$ cat config.mk
export PLATFORM = ihp-sg13g2
export DESIGN_NAME = rx_bit_unstuffer
export DESIGN_NICKNAME = d
export VERILOG_FILES = /design/src/rtl/usb_rx_pkg.sv /design/src/rtl/rx_sync_detect.sv /design/src/rtl/rx_bit_unstuffer.sv
export SDC_FILE = /design/constraint.sdc
export NUM_CORES = 1
export LEC_CHECK = 0
export BUFFER_PORTS_ARGS = -buffer_cell sg13g2_buf_4
export CAP_MARGIN = 30
export CORE_AREA = 18 18 81 84
export CTS_CLUSTER_DIAMETER = 30
export CTS_CLUSTER_SIZE = 8
export DETAILED_ROUTE_END_ITERATION = 10
export DIE_AREA = 0 0 99 102
export PLACE_DENSITY = 0.76
export SYNTH_ARGS = -nofsm -noshare
export SYNTH_HDL_FRONTEND = slang
export SYNTH_SLANG_ARGS = --single-unit
$ cat constraint.sdc
create_clock -name clk -period 1.2 [get_ports clk]
set_input_delay 0.12 -clock clk [delete_from_list [all_inputs] [get_ports clk]]
set_output_delay 0.12 -clock clk [all_outputs]
set_load 0.01 [all_outputs]
$ cat src/rtl/usb_rx_pkg.sv
// Shared definitions for the USB receive front end:
// SYNC pattern, unstuffer state type and default limits.
package usb_rx_pkg;

   localparam logic [7:0] SYNC_IN      = 8'b0000_0001;
   localparam int         MAX_ONES_DEF = 6;
   localparam int         EOP_SE0_DEF  = 2;

   typedef enum logic [1:0] {
      ST_HUNT,
      ST_DATA,
      ST_EOP,
      ST_ERROR
   } rx_state_t;

endpackage

$ cat src/rtl/rx_sync_detect.sv
// SYNC hunter: 8-bit line shift register plus pattern match.
// Ports: clk/rst, clear (load all-ones), shift + bit_in (shift one
// line bit in), sync_hit (the register after this shift is SYNC).
module rx_sync_detect
   import usb_rx_pkg::*;
(
   input  logic clk,
   input  logic rst,
   input  logic clear,
   input  logic shift,
   input  logic bit_in,
   output logic sync_hit
);

   logic [7:0] sr;

   always_ff @(posedge clk) begin
      if (rst || clear) begin
         sr <= 8'hFF;
      end else if (shift) begin
         sr <= {sr[6:0], bit_in};
      end
   end

   // Looks at the value the register will hold after shifting,
   // so the match is known in the cycle of the final SYNC bit.
   assign sync_hit = ({sr[6:0], bit_in} == SYNC_IN);

endmodule

$ cat src/rtl/rx_bit_unstuffer.sv
// Receive bit unstuffer: SYNC hunt, stuffed-zero removal, EOP detect.
// Inputs: clk, rst, abort, bit_en/nrzi_bit/se0 line bit, rc_stuff_error.
// Outputs: s_in/s_valid data, start_decode/end_decode framing pulses,
// rx_active packet level, stuff_error level until acknowledged.
module rx_bit_unstuffer
   import usb_rx_pkg::*;
#(
   parameter int MAX_ONES     = MAX_ONES_DEF,
   parameter int EOP_SE0_BITS = EOP_SE0_DEF
) (
   input  logic clk,
   input  logic rst,
   input  logic abort,
   input  logic bit_en,
   input  logic nrzi_bit,
   input  logic se0,
   input  logic rc_stuff_error,
   output logic s_in,
   output logic s_valid,
   output logic start_decode,
   output logic end_decode,
   output logic rx_active,
   output logic stuff_error
);

   localparam logic [2:0] ONES_LIM = 3'(MAX_ONES);
   localparam logic [1:0] SE0_LIM  = 2'(EOP_SE0_BITS);

   rx_state_t  state, state_n;
   logic [2:0] ones_cnt, ones_n;
   logic [1:0] se0_cnt, se0_n;
   logic       first, first_n;
   logic       act_n, valid_n, sin_n, start_n, end_n;
   logic       sr_shift, sr_clear, sync_hit;

   rx_sync_detect u_sync (
      .clk      (clk),
      .rst      (rst),
      .clear    (sr_clear | abort),
      .shift    (sr_shift),
      .bit_in   (nrzi_bit),
      .sync_hit (sync_hit)
   );

   always_comb begin
      state_n  = state;
      ones_n   = ones_cnt;
      se0_n    = se0_cnt;
      first_n  = first;
      act_n    = rx_active;
      valid_n  = 1'b0;
      sin_n    = 1'b0;
      start_n  = 1'b0;
      end_n    = 1'b0;
      sr_shift = 1'b0;
      sr_clear = 1'b0;
      // The acknowledge is honoured whether or not a bit is present.
      if (state == ST_ERROR && rc_stuff_error) begin
         state_n  = ST_HUNT;
         sr_clear = 1'b1;
      end else if (bit_en) begin
         unique case (state)
            ST_HUNT: begin
               if (se0) begin
                  sr_clear = 1'b1;
               end else begin
                  sr_shift = 1'b1;
                  if (sync_hit) begin
                     state_n = ST_DATA;
                     ones_n  = 3'd1;
                     first_n = 1'b1;
                     act_n   = 1'b1;
                  end
               end
            end
            ST_DATA: begin
               if (se0) begin
                  state_n = ST_EOP;
                  se0_n   = 2'd1;
               end else if (ones_cnt == ONES_LIM) begin
                  if (!nrzi_bit) begin
                     ones_n = 3'd0;
                  end else begin
                     state_n = ST_ERROR;
                     act_n   = 1'b0;
                  end
               end else begin
                  valid_n = 1'b1;
                  sin_n   = nrzi_bit;
                  start_n = first;
                  first_n = 1'b0;
                  ones_n  = nrzi_bit ? ones_cnt + 3'd1 : 3'd0;
               end
            end
            ST_EOP: begin
               if (se0) begin
                  se0_n = se0_cnt + 2'd1;
                  if (se0_n == SE0_LIM) begin
                     // An empty packet ends silently; otherwise
                     // rx_active stays up through the end pulse.
                     end_n    = !first;
                     act_n    = !first;
                     state_n  = ST_HUNT;
                     sr_clear = 1'b1;
                  end
               end else begin
                  state_n = ST_ERROR;
                  act_n   = 1'b0;
               end
            end
            ST_ERROR: begin
            end
         endcase
      end
   end

   always_ff @(posedge clk) begin
      if (rst) begin
         state        <= ST_HUNT;
         ones_cnt     <= 3'd0;
         se0_cnt      <= 2'd0;
         first        <= 1'b0;
         s_in         <= 1'b0;
         s_valid      <= 1'b0;
         start_decode <= 1'b0;
         end_decode   <= 1'b0;
         rx_active    <= 1'b0;
         stuff_error  <= 1'b0;
      end else if (abort) begin
         state        <= ST_HUNT;
         s_in         <= 1'b0;
         s_valid      <= 1'b0;
         start_decode <= 1'b0;
         end_decode   <= 1'b0;
         rx_active    <= 1'b0;
         stuff_error  <= 1'b0;
      end else begin
         state        <= state_n;
         ones_cnt     <= ones_n;
         se0_cnt      <= se0_n;
         first        <= first_n;
         s_in         <= sin_n;
         s_valid      <= valid_n;
         start_decode <= start_n;
         end_decode   <= end_n;
         rx_active    <= end_decode ? 1'b0 : act_n;
         stuff_error  <= (state_n == ST_ERROR);
      end
   end

endmodule

==> results of run 1 <==
## layer usage
metal | vias up | routed length, um | track usage (%)
Metal5 | - | 0 | 0
Metal4 | 0 | 130 | 0
Metal3 | 25 | 1340 | 7.28
Metal2 | 419 | 1820 | 14.3
Metal1 | 529 | - | -
## final cells by class
class,instances,share of cell area (%)
flip-flops and latches,21,42.5
multi-input cells,101,38.1
repair buffers,18,9.03
tie cells,21,6.27
clock buffers,5,1.87
inverters,7,1.57
clock inverters,3,0.672
## kinds of logic (layout without fill, tap and decap cells)
family                 after synthesis  after routing  synth area share (%)
multiplexers                         1              1                 0.892
other                                1             21                 0.357
AO/OA/AOI/OAI                       23             23                  11.2
flip-flops                          21             21                  50.6
buffers and inverters               11             33                  3.48
AND/OR/NAND/NOR                     77             77                  33.5
## report_power, final
group          internal (mW)  switching (mW)
logic                 0.0293          0.0444
clock network         0.0906           0.148
registers              0.920         0.00467
total                   1.04           0.197
## worst paths after layout
kind,endpoint,slack [ns],start
max reg2reg,rx_active,0.10,state[1]
max,rx_active,0.10,state[1]
min,ones_cnt[0],0.05,rst
min reg2reg,end_decode,0.33,first
## synth_stat cells (2+ instances only)
library cell	count	share of area, %
buf_2	2	0.89
or2_1	2	0.89
nor3_1	6	2.7
nor2b_2	2	1.2
nor2b_1	4	1.8
nor4_1	2	1.1
buf_1	2	0.71
and2_1	6	2.7
nand2_1	24	8.6
inv_1	7	1.9
nor2_2	2	1.1
nand3_1	12	5.4
or3_1	3	1.9
o21ai_1	10	4.5
nor2_1	7	2.5
nand2b_1	4	1.8
a21oi_1	9	4.0
a221oi_1	2	1.4
dfrbpq_1	21	51
## sequential cells by signal, indices dropped and copies added, names as in the netlist
register	cells
end_decode	1
first	1
ones_cnt	3
rx_active	1
s_in	1
s_valid	1
se0_cnt	2
start_decode	1
state	2
stuff_error	1
u_sync.sr	7
## worst max-delay path: stages, from the launching register on
cell      delay [ns]
dfrbpq_1        0.26
buf_1           0.17
nor2b_1         0.20
nand3_1         0.11
o21ai_1         0.05
nor3_1          0.06
mux2_1          0.13
## placed cells by master, fill, tap and decap left out, types with 6 or more instances in the layout
master | netlist | routed
nand2_1 | 24 | 24
tiehi | 1 | 21
dfrbpq_1 | 21 | 19
nand3_1 | 12 | 12
buf_4 | 0 | 12
o21ai_1 | 10 | 10
inv_1 | 7 | 10
a21oi_1 | 9 | 9
nor2_1 | 7 | 7
and2_1 | 6 | 6
nor3_1 | 6 | 6
buf_2 | 2 | 6
==> run_results.csv, run 1 <==
group,metric,value,unit
die,dieArea,0.0101,mm^2
cts,cts_sinks,21,
timing,maxSlewViolCount,0,
cells_and_area,nNetsFinal,182,
synth,yosysSeqAreaShare,50.6,%
die,core_area,0.00401,mm^2
run_status,outcome,"finished clean",
die,die_w,99,um
critical_path,crit_required,1.28,ns
power,peakVddDrop,2.61,mV
synth,synth-main-ff-cell,"dfrbpq_1",
cells_and_area,utilization,60.6,%
cells_and_area,finish.instance_area,0.00243,mm^2
timing,finClkSkew,0.00584,ns
cts,htreeDepth,2,
cells_and_area,multi_input_area,927,um^2
worst_hold_path,hold_depth,2,
routing,num_vias,973,
routing,ant_nets,0,
cells_and_area,syn_to_final_growth,19.5,%
critical_path,rr_worst_depth,6,
cts,clock_path_buffers,2,
synth,avgSynthCellArea,15.2,um^2
synth,syn-instance-count,134,
timing,hold_slack,0.0531,ns
cts,clk_latency,0.20,ns
timing,min_period,1.10,ns
timing,post-route-worst-setup-slack,0.102,ns
global_routing,grt_usage,5.23,%
critical_path,startpoint_type,"flop",
timing,slew-limit-headroom,88.4,%
synth,synth_cell_types,26,
timing,hold_violations,0,
timing,tns,0,ns
cts,cts_made_buffers,5,
flow_run,cap_violations,0,
cells_and_area,nFillCells,235,
synth,synth_warnings,1,
global_routing,grt_pass1_wl,5790,um
cells_and_area,instances_no_fill,176,
routing,drc_errors,0,
global_routing,antenna_found_initial,0,
die,rows,17,
routing,routed_wirelength,3300,um
critical_path,cp-end-kind,"flop",
placement,place_area,0.00236,mm^2
timing,drv_fanout,0,
cts,cts_root_buf,"buf_2",
timing,rsz0062_at_grt,"false",
synth,ys_ff_latch,21,
routing,wire_per_inst,18.7,um
critical_path,critical_path_class,"flop to flop",
global_routing,overflow,0,
critical_path,worstPathMaxFanout,7,
placement,gp_congestion,0.456,
worst_hold_path,hold_class,"input pin to flop",
die,die_y,102,um
cts,cts.clk_slew.worst_paths,0.06,ns
cts,postCtsHoldBufs,0,
cells_and_area,drive_gt1_share,14.8,%
cts,ctsResizeCount,0,
routing,drt_iter0_markers,97,
timing,finalSetupViolations,0,
die,ios,13,
die,initial_core_util,50.7,%
cells_and_area,regArea,0.00103,mm^2
die,taps,0,
power,power_density,509,mW/mm^2
synth,synth.cell_area,0.00203,mm^2
routing,drt_pass1_iterations,4,
timing,tightest_slew,0.291,ns
power,p_leak,106,nW
cells_and_area,diodes,0,
power,power,1.24,mW
routing,viasPerCell,5.53,
placement,post-place-cells,168,
cts,cts_tree,"built",
cts,post-cts-setup-buffers,0,
global_routing,grt_max_degree,8,
timing,timing.fmax,0.911,GHz
global_routing,grt_pass1_vias,985,
placement,dp_hpwl,2680,um
timing,period_share,91.5,%
critical_path,worstPathArrival,1.18,ns
placement,pre_cts_ws,0.109,ns
placement,portBuffers,12,
(Power assumes the default switching activity.)
==> inputs of run 2 (changes only) <==
--- a/config.mk
+++ b/config.mk
@@ -5,7 +5,7 @@
 export SDC_FILE = /design/constraint.sdc
 export NUM_CORES = 1
 export LEC_CHECK = 0
-export BUFFER_PORTS_ARGS = -buffer_cell sg13g2_buf_4
+export BUFFER_PORTS_ARGS = -buffer_cell sg13g2_buf_2
 export CAP_MARGIN = 30
 export CORE_AREA = 18 18 81 84
 export CTS_CLUSTER_DIAMETER = 30
==> run 2 against run 1 <==
Compared with the run above:
- non-clock buffer count grew 3
- register-to-register slack gained 0.04 ns
- maximum frequency grew 3.5%
- critical path depth shrank 1
- clock skew grew 0.0068 ns
- utilization shrank 1.1 points
- total power grew 0.11%
==> run_results.csv, run 2 (same netlist as run 1, synthesis figures left out) <==
group,metric,value,unit
routing,routed_wirelength,3420,um
timing,period_share,88.4,%
cts,cts_root_buf,"buf_2",
die,die_w,99,um
timing,hold_violations,0,
critical_path,path_delay_family,"compound AO/OA/AOI/OAI gates",
cts,cts.clk_slew.worst_paths,0.07,ns
timing,min_period,1.06,ns
timing,finClkSkew,0.0126,ns
global_routing,grt_max_degree,9,
timing,hold_slack,0.0639,ns
critical_path,worstPathMaxFanout,7,
die,die_y,102,um
cells_and_area,syn_to_final_growth,17.3,%
worst_hold_path,hold_depth,2,
flow_run,cap_violations,0,
cts,clk_latency,0.20,ns
cts,cts_made_buffers,5,
cells_and_area,utilization,59.5,%
routing,wl_metal4,177,um
critical_path,startpoint_type,"flop",
routing,wl_metal2,1860,um
cts,postCtsHoldBufs,0,
cells_and_area,top_regs,"u_sync.sr x7, ones_cnt x3",
global_routing,overflow,0,
routing,metal3_length,1380,um
timing,tns,0,ns
routing,drt_pass1_iterations,4,
cells_and_area,diodes,0,
cells_and_area,nNetsFinal,185,
routing,ant_nets,0,
critical_path,cp-end-kind,"flop",
timing,finalSetupViolations,0,
timing,tightest_slew,0.273,ns
die,rows,17,
cells_and_area,multi_input_area,927,um^2
critical_path,worstPathArrival,1.14,ns
cells_and_area,nFillCells,235,
cts,cts_tree,"built",
routing,wire_per_inst,19.1,um
placement,dp_hpwl,2680,um
critical_path,worst-path-stages,5,
die,initial_core_util,50.7,%
die,ios,13,
worst_hold_path,hold_class,"input pin to flop",
cts,cts_sinks,21,
critical_path,cpPeakStageDelay,0.27,ns
routing,viasPerCell,5.63,
critical_path,crit_required,1.28,ns
critical_path,cp.buffers_inverters,1,
timing,rsz0062_at_grt,"false",
cells_and_area,final_cell_mix,"nand2_1, dfrbpq_1, tiehi, buf_2, nand3_1",
critical_path,slowest_stage,"dfrbpq_1",
critical_path,critical_path_class,"flop to flop",
global_routing,grt_pass1_vias,993,
timing,timing.fmax,0.942,GHz
power,p_leak,107,nW
critical_path,rr_worst_depth,5,
run_status,outcome,"finished clean",
cells_and_area,finish.instance_area,0.00239,mm^2
routing,num_vias,1008,
timing,drv_fanout,0,
placement,gp_congestion,0.456,
die,core_area,0.00401,mm^2
die,dieArea,0.0101,mm^2
timing,maxSlewViolCount,0,
power,peakVddDrop,2.96,mV
cts,htreeDepth,2,
timing,slew-limit-headroom,89.1,%
critical_path,worstPathCellList,"buf_1, o21ai_1, and3_1, a221oi_1, nor2b_1",
global_routing,antenna_found_initial,0,
cells_and_area,top_register,"u_sync.sr",
power,power_density,519,mW/mm^2
die,taps,0,
cts,clock_path_buffers,2,
placement,portBuffers,12,
cells_and_area,largest_reg_flops,7,
global_routing,grt_usage,5.17,%
routing,drt_iter0_markers,112,
placement,place_area,0.00231,mm^2
routing,drc_errors,0,
cells_and_area,drive_gt1_share,14.0,%
power,power,1.24,mW
global_routing,grt_pass1_wl,5820,um
cells_and_area,final_common_cell,"nand2_1",
cells_and_area,regArea,0.00103,mm^2
run 2: changes by cell type in the layout (fill, tap and decap cells not counted):
cell and change:
dfrbpq_1 +2, dfrbpq_2 -2, buf_4 -12, buf_1 +2
buf_2 +13
run 2: where the power goes:
group / switching (mW) / internal (mW)
combinational: 0.0444 / 0.0252
sequential: 0.00474 / 0.918
clock: 0.155 / 0.0908
run 2: repair_timing:
action                     in CTS  in global routing
hold endpoints to repair        0                  0
resized for setup               0                  1
setup buffers                   0                  2
setup endpoints to repair       0                  1
run 2: routing by layer:
metal | global-route usage, % | share of wire, %
Metal5 | 0 | 0
Metal4 | 0 | 5.2
Metal3 | 7.54 | 40
Metal2 | 13.8 | 54
run 2: through the flow:
| step | setup WS [ns] | cells |
|---|---|---|
| final | 0.139 | 179 |
| after global routing | 0.0113 | 179 |
| after CTS | 0.0386 | 177 |
| after detailed placement | 0.0798 | 169 |
| after global placement | 0.142 | 169 |
| after floorplan | 0.220 | 154 |
run 2: final timing paths:
kind	from	to	slack, ns
worst max register to register	state[1]	stuff_error	0.14
worst min register to register	state[0]	se0_cnt[0]	0.33
worst min-delay path	rst	ones_cnt[0]	0.06
worst max-delay path	state[1]	stuff_error	0.14
run 2: final cells by class:
| class | instances | share of cell area, % |
|---|---|---|
| Tie cell | 21 | 6.39 |
| Clock inverter | 3 | 0.684 |
| Timing Repair Buffer | 21 | 7.45 |
| Sequential cell | 21 | 43.1 |
| Inverter | 7 | 1.60 |
| Multi-Input combinational cell | 101 | 38.9 |
| Clock buffer | 5 | 1.90 |
==> inputs of run 3 (changes only) <==
==> constraint.sdc (replaced) <==
create_clock -name clk -period 1.1 [get_ports clk]
set_input_delay 0.11 -clock clk [delete_from_list [all_inputs] [get_ports clk]]
set_output_delay 0.11 -clock clk [all_outputs]
set_load 0.01 [all_outputs]
==> run 3 against run 2 <==
Compared with the run above:
- cell area rose by 3.8%
- sequential share of layout area is 1.4 points lower
- critical endpoint is now ones_cnt[1]
- largest cell class unchanged
- sequential power rose by 9%
- highest routed layer unchanged
==> run_results.csv, run 3 (same netlist as run 1, synthesis figures left out) <==
group,metric,value,unit
cells_and_area,drive_gt1_share,16.8,%
timing,hold_violations,0,
cts,htreeDepth,2,
cells_and_area,final_common_cell,"nand2_1",
cts,cts_sinks,21,
critical_path,cp-end-kind,"flop",
cells_and_area,final_cell_mix,"nand2_1, tiehi, buf_2, dfrbpq_1, nand3_1",
run_status,outcome,"finished clean",
critical_path,slowest_stage,"dfrbpq_1",
cells_and_area,syn_to_final_growth,21.8,%
timing,drv_fanout,0,
timing,hold_slack,0.0987,ns
critical_path,r2r_end,"ones_cnt[1]",
routing,drt_iter0_markers,74,
cts,clock_path_buffers,2,
global_routing,antenna_found_initial,0,
critical_path,rrSetupSlack,0.05,ns
worst_hold_path,holdPathEnd,"s_valid",
worst_hold_path,hold_start,"abort",
die,taps,0,
routing,drt_pass1_iterations,5,
power,power,1.35,mW
placement,place_area,0.00235,mm^2
routing,viasPerCell,5.39,
cts,clk_latency,0.20,ns
routing,wl_metal2,2070,um
timing,maxSlewViolCount,0,
timing,finalSetupViolations,0,
worst_hold_path,hold_class,"input pin to flop",
cells_and_area,multi_input_area,945,um^2
timing,timing.fmax,0.949,GHz
die,die_y,102,um
die,core_area,0.00401,mm^2
timing,post-route-worst-setup-slack,0.0459,ns
timing,slew-limit-headroom,89.6,%
cells_and_area,regArea,0.00103,mm^2
power,p_leak,102,nW
cts,cts_made_buffers,5,
cells_and_area,diodes,0,
die,rows,17,
routing,routed_wirelength,3490,um
timing,tightest_slew,0.261,ns
cts,cts_root_buf,"buf_2",
critical_path,rr_worst_depth,6,
critical_path,cpPeakStageDelay,0.21,ns
critical_path,worstPathArrival,1.11,ns
critical_path,cp.buffers_inverters,1,
routing,drc_errors,0,
cts,cts.clk_slew.worst_paths,0.06,ns
critical_path,critical_path_class,"flop to flop",
routing,num_vias,992,
critical_path,crit_required,1.16,ns
global_routing,grt_max_degree,9,
critical_path,worstPathMaxFanout,3,
cells_and_area,finish.instance_area,0.00248,mm^2
routing,wire_per_inst,19.0,um
critical_path,startpoint_type,"flop",
global_routing,grt_pass1_wl,6000,um
global_routing,overflow,0,
cells_and_area,nFillCells,236,
cells_and_area,nNetsFinal,190,
worst_hold_path,hold_depth,2,
global_routing,grt_usage,5.48,%
timing,period_share,95.8,%
cells_and_area,utilization,61.8,%
cells_and_area,largest_reg_flops,7,
flow_run,cap_violations,0,
die,dieArea,0.0101,mm^2
cells_and_area,top_regs,"u_sync.sr x7, ones_cnt x3",
power,peakVddDrop,3.22,mV
die,ios,13,
placement,portBuffers,12,
routing,highest-signal-layer,"Metal4",
global_routing,grt_pass1_vias,999,
routing,ant_nets,0,
placement,gp_congestion,0.457,
timing,min_period,1.05,ns
cells_and_area,top_register,"u_sync.sr",
cts,cts_tree,"built",
die,die_w,99,um
routing,wl_metal4,117,um
critical_path,path_delay_family,"simple AND/OR/NAND/NOR gates",
routing,metal3_length,1300,um
critical_path,worstPathCellList,"nor3_2, nand4_1, buf_2, a21oi_2, nand3_1, a221oi_1",
critical_path,rr_startpoint,"u_sync.sr[2]",
timing,finClkSkew,0.00933,ns
die,initial_core_util,50.7,%
placement,pre_cts_ws,0.0298,ns
power,power_density,545,mW/mm^2
placement,dp_hpwl,2750,um
[run 3: cell types whose count changed in the layout (fill, tap and decap cells not counted), sizes merged]
cell  delta
buf      +5
[run 3: metrics by stage]
stage	TNS (ns)	instances
after floorplan	0	154
after global placement	0	173
after detailed placement	0	173
after CTS	0	181
after global routing	-0.00632	184
final	0	184
[run 3: metal layers]
metal | vias to the layer above | track usage [%]
Metal1 | 545 | -
Metal2 | 422 | 15.6
Metal3 | 25 | 7.06
Metal4 | 0 | 0.141
Metal5 | - | 0
[run 3: repair_timing]
item,4_1_cts,5_1_grt
setup buffers,0,3
pin swaps,1,2
hold buffers,0,0
endpoints found under the setup margin,1,8
resized for setup,0,7
[run 3: worst max path at each step]
stage,from,to,depth (start not counted)
2_1_floorplan,u_sync.sr[3],rx_active,5
3_3_place_gp,u_sync.sr[3],rx_active,5
3_5_place_dp,u_sync.sr[3],rx_active,5
4_1_cts,u_sync.sr[3],rx_active,5
5_1_grt,u_sync.sr[3],ones_cnt[1],6
6_report,u_sync.sr[2],ones_cnt[1],6
[run 3: final cells by class]
class,instances,share of cell area (%)
Sequential cell,21,41.8
Multi-Input combinational cell,101,38.2
Timing Repair Buffer,26,9.89
Tie cell,21,6.15
Clock buffer,5,1.83
Inverter,7,1.54
Clock inverter,3,0.659
[run 3: report_power, final]
part / switching, mW / internal [mW] / total (mW)
Clock: 0.163 / 0.0989 / 0.262
Sequential: 0.00504 / 1.00 / 1.01
Combinational: 0.0510 / 0.0291 / 0.0801
Total: 0.219 / 1.13 / 1.35
[run 3: worst reg2reg max path: cells and delay by family, from the launching register on]
| kind | cells | stage delay [ns] |
|---|---|---|
| flip-flops | 1 | 0.21 |
| buffers and inverters | 1 | 0.11 |
| AND/OR/NAND/NOR | 3 | 0.32 |
| AO/OA/AOI/OAI | 2 | 0.28 |
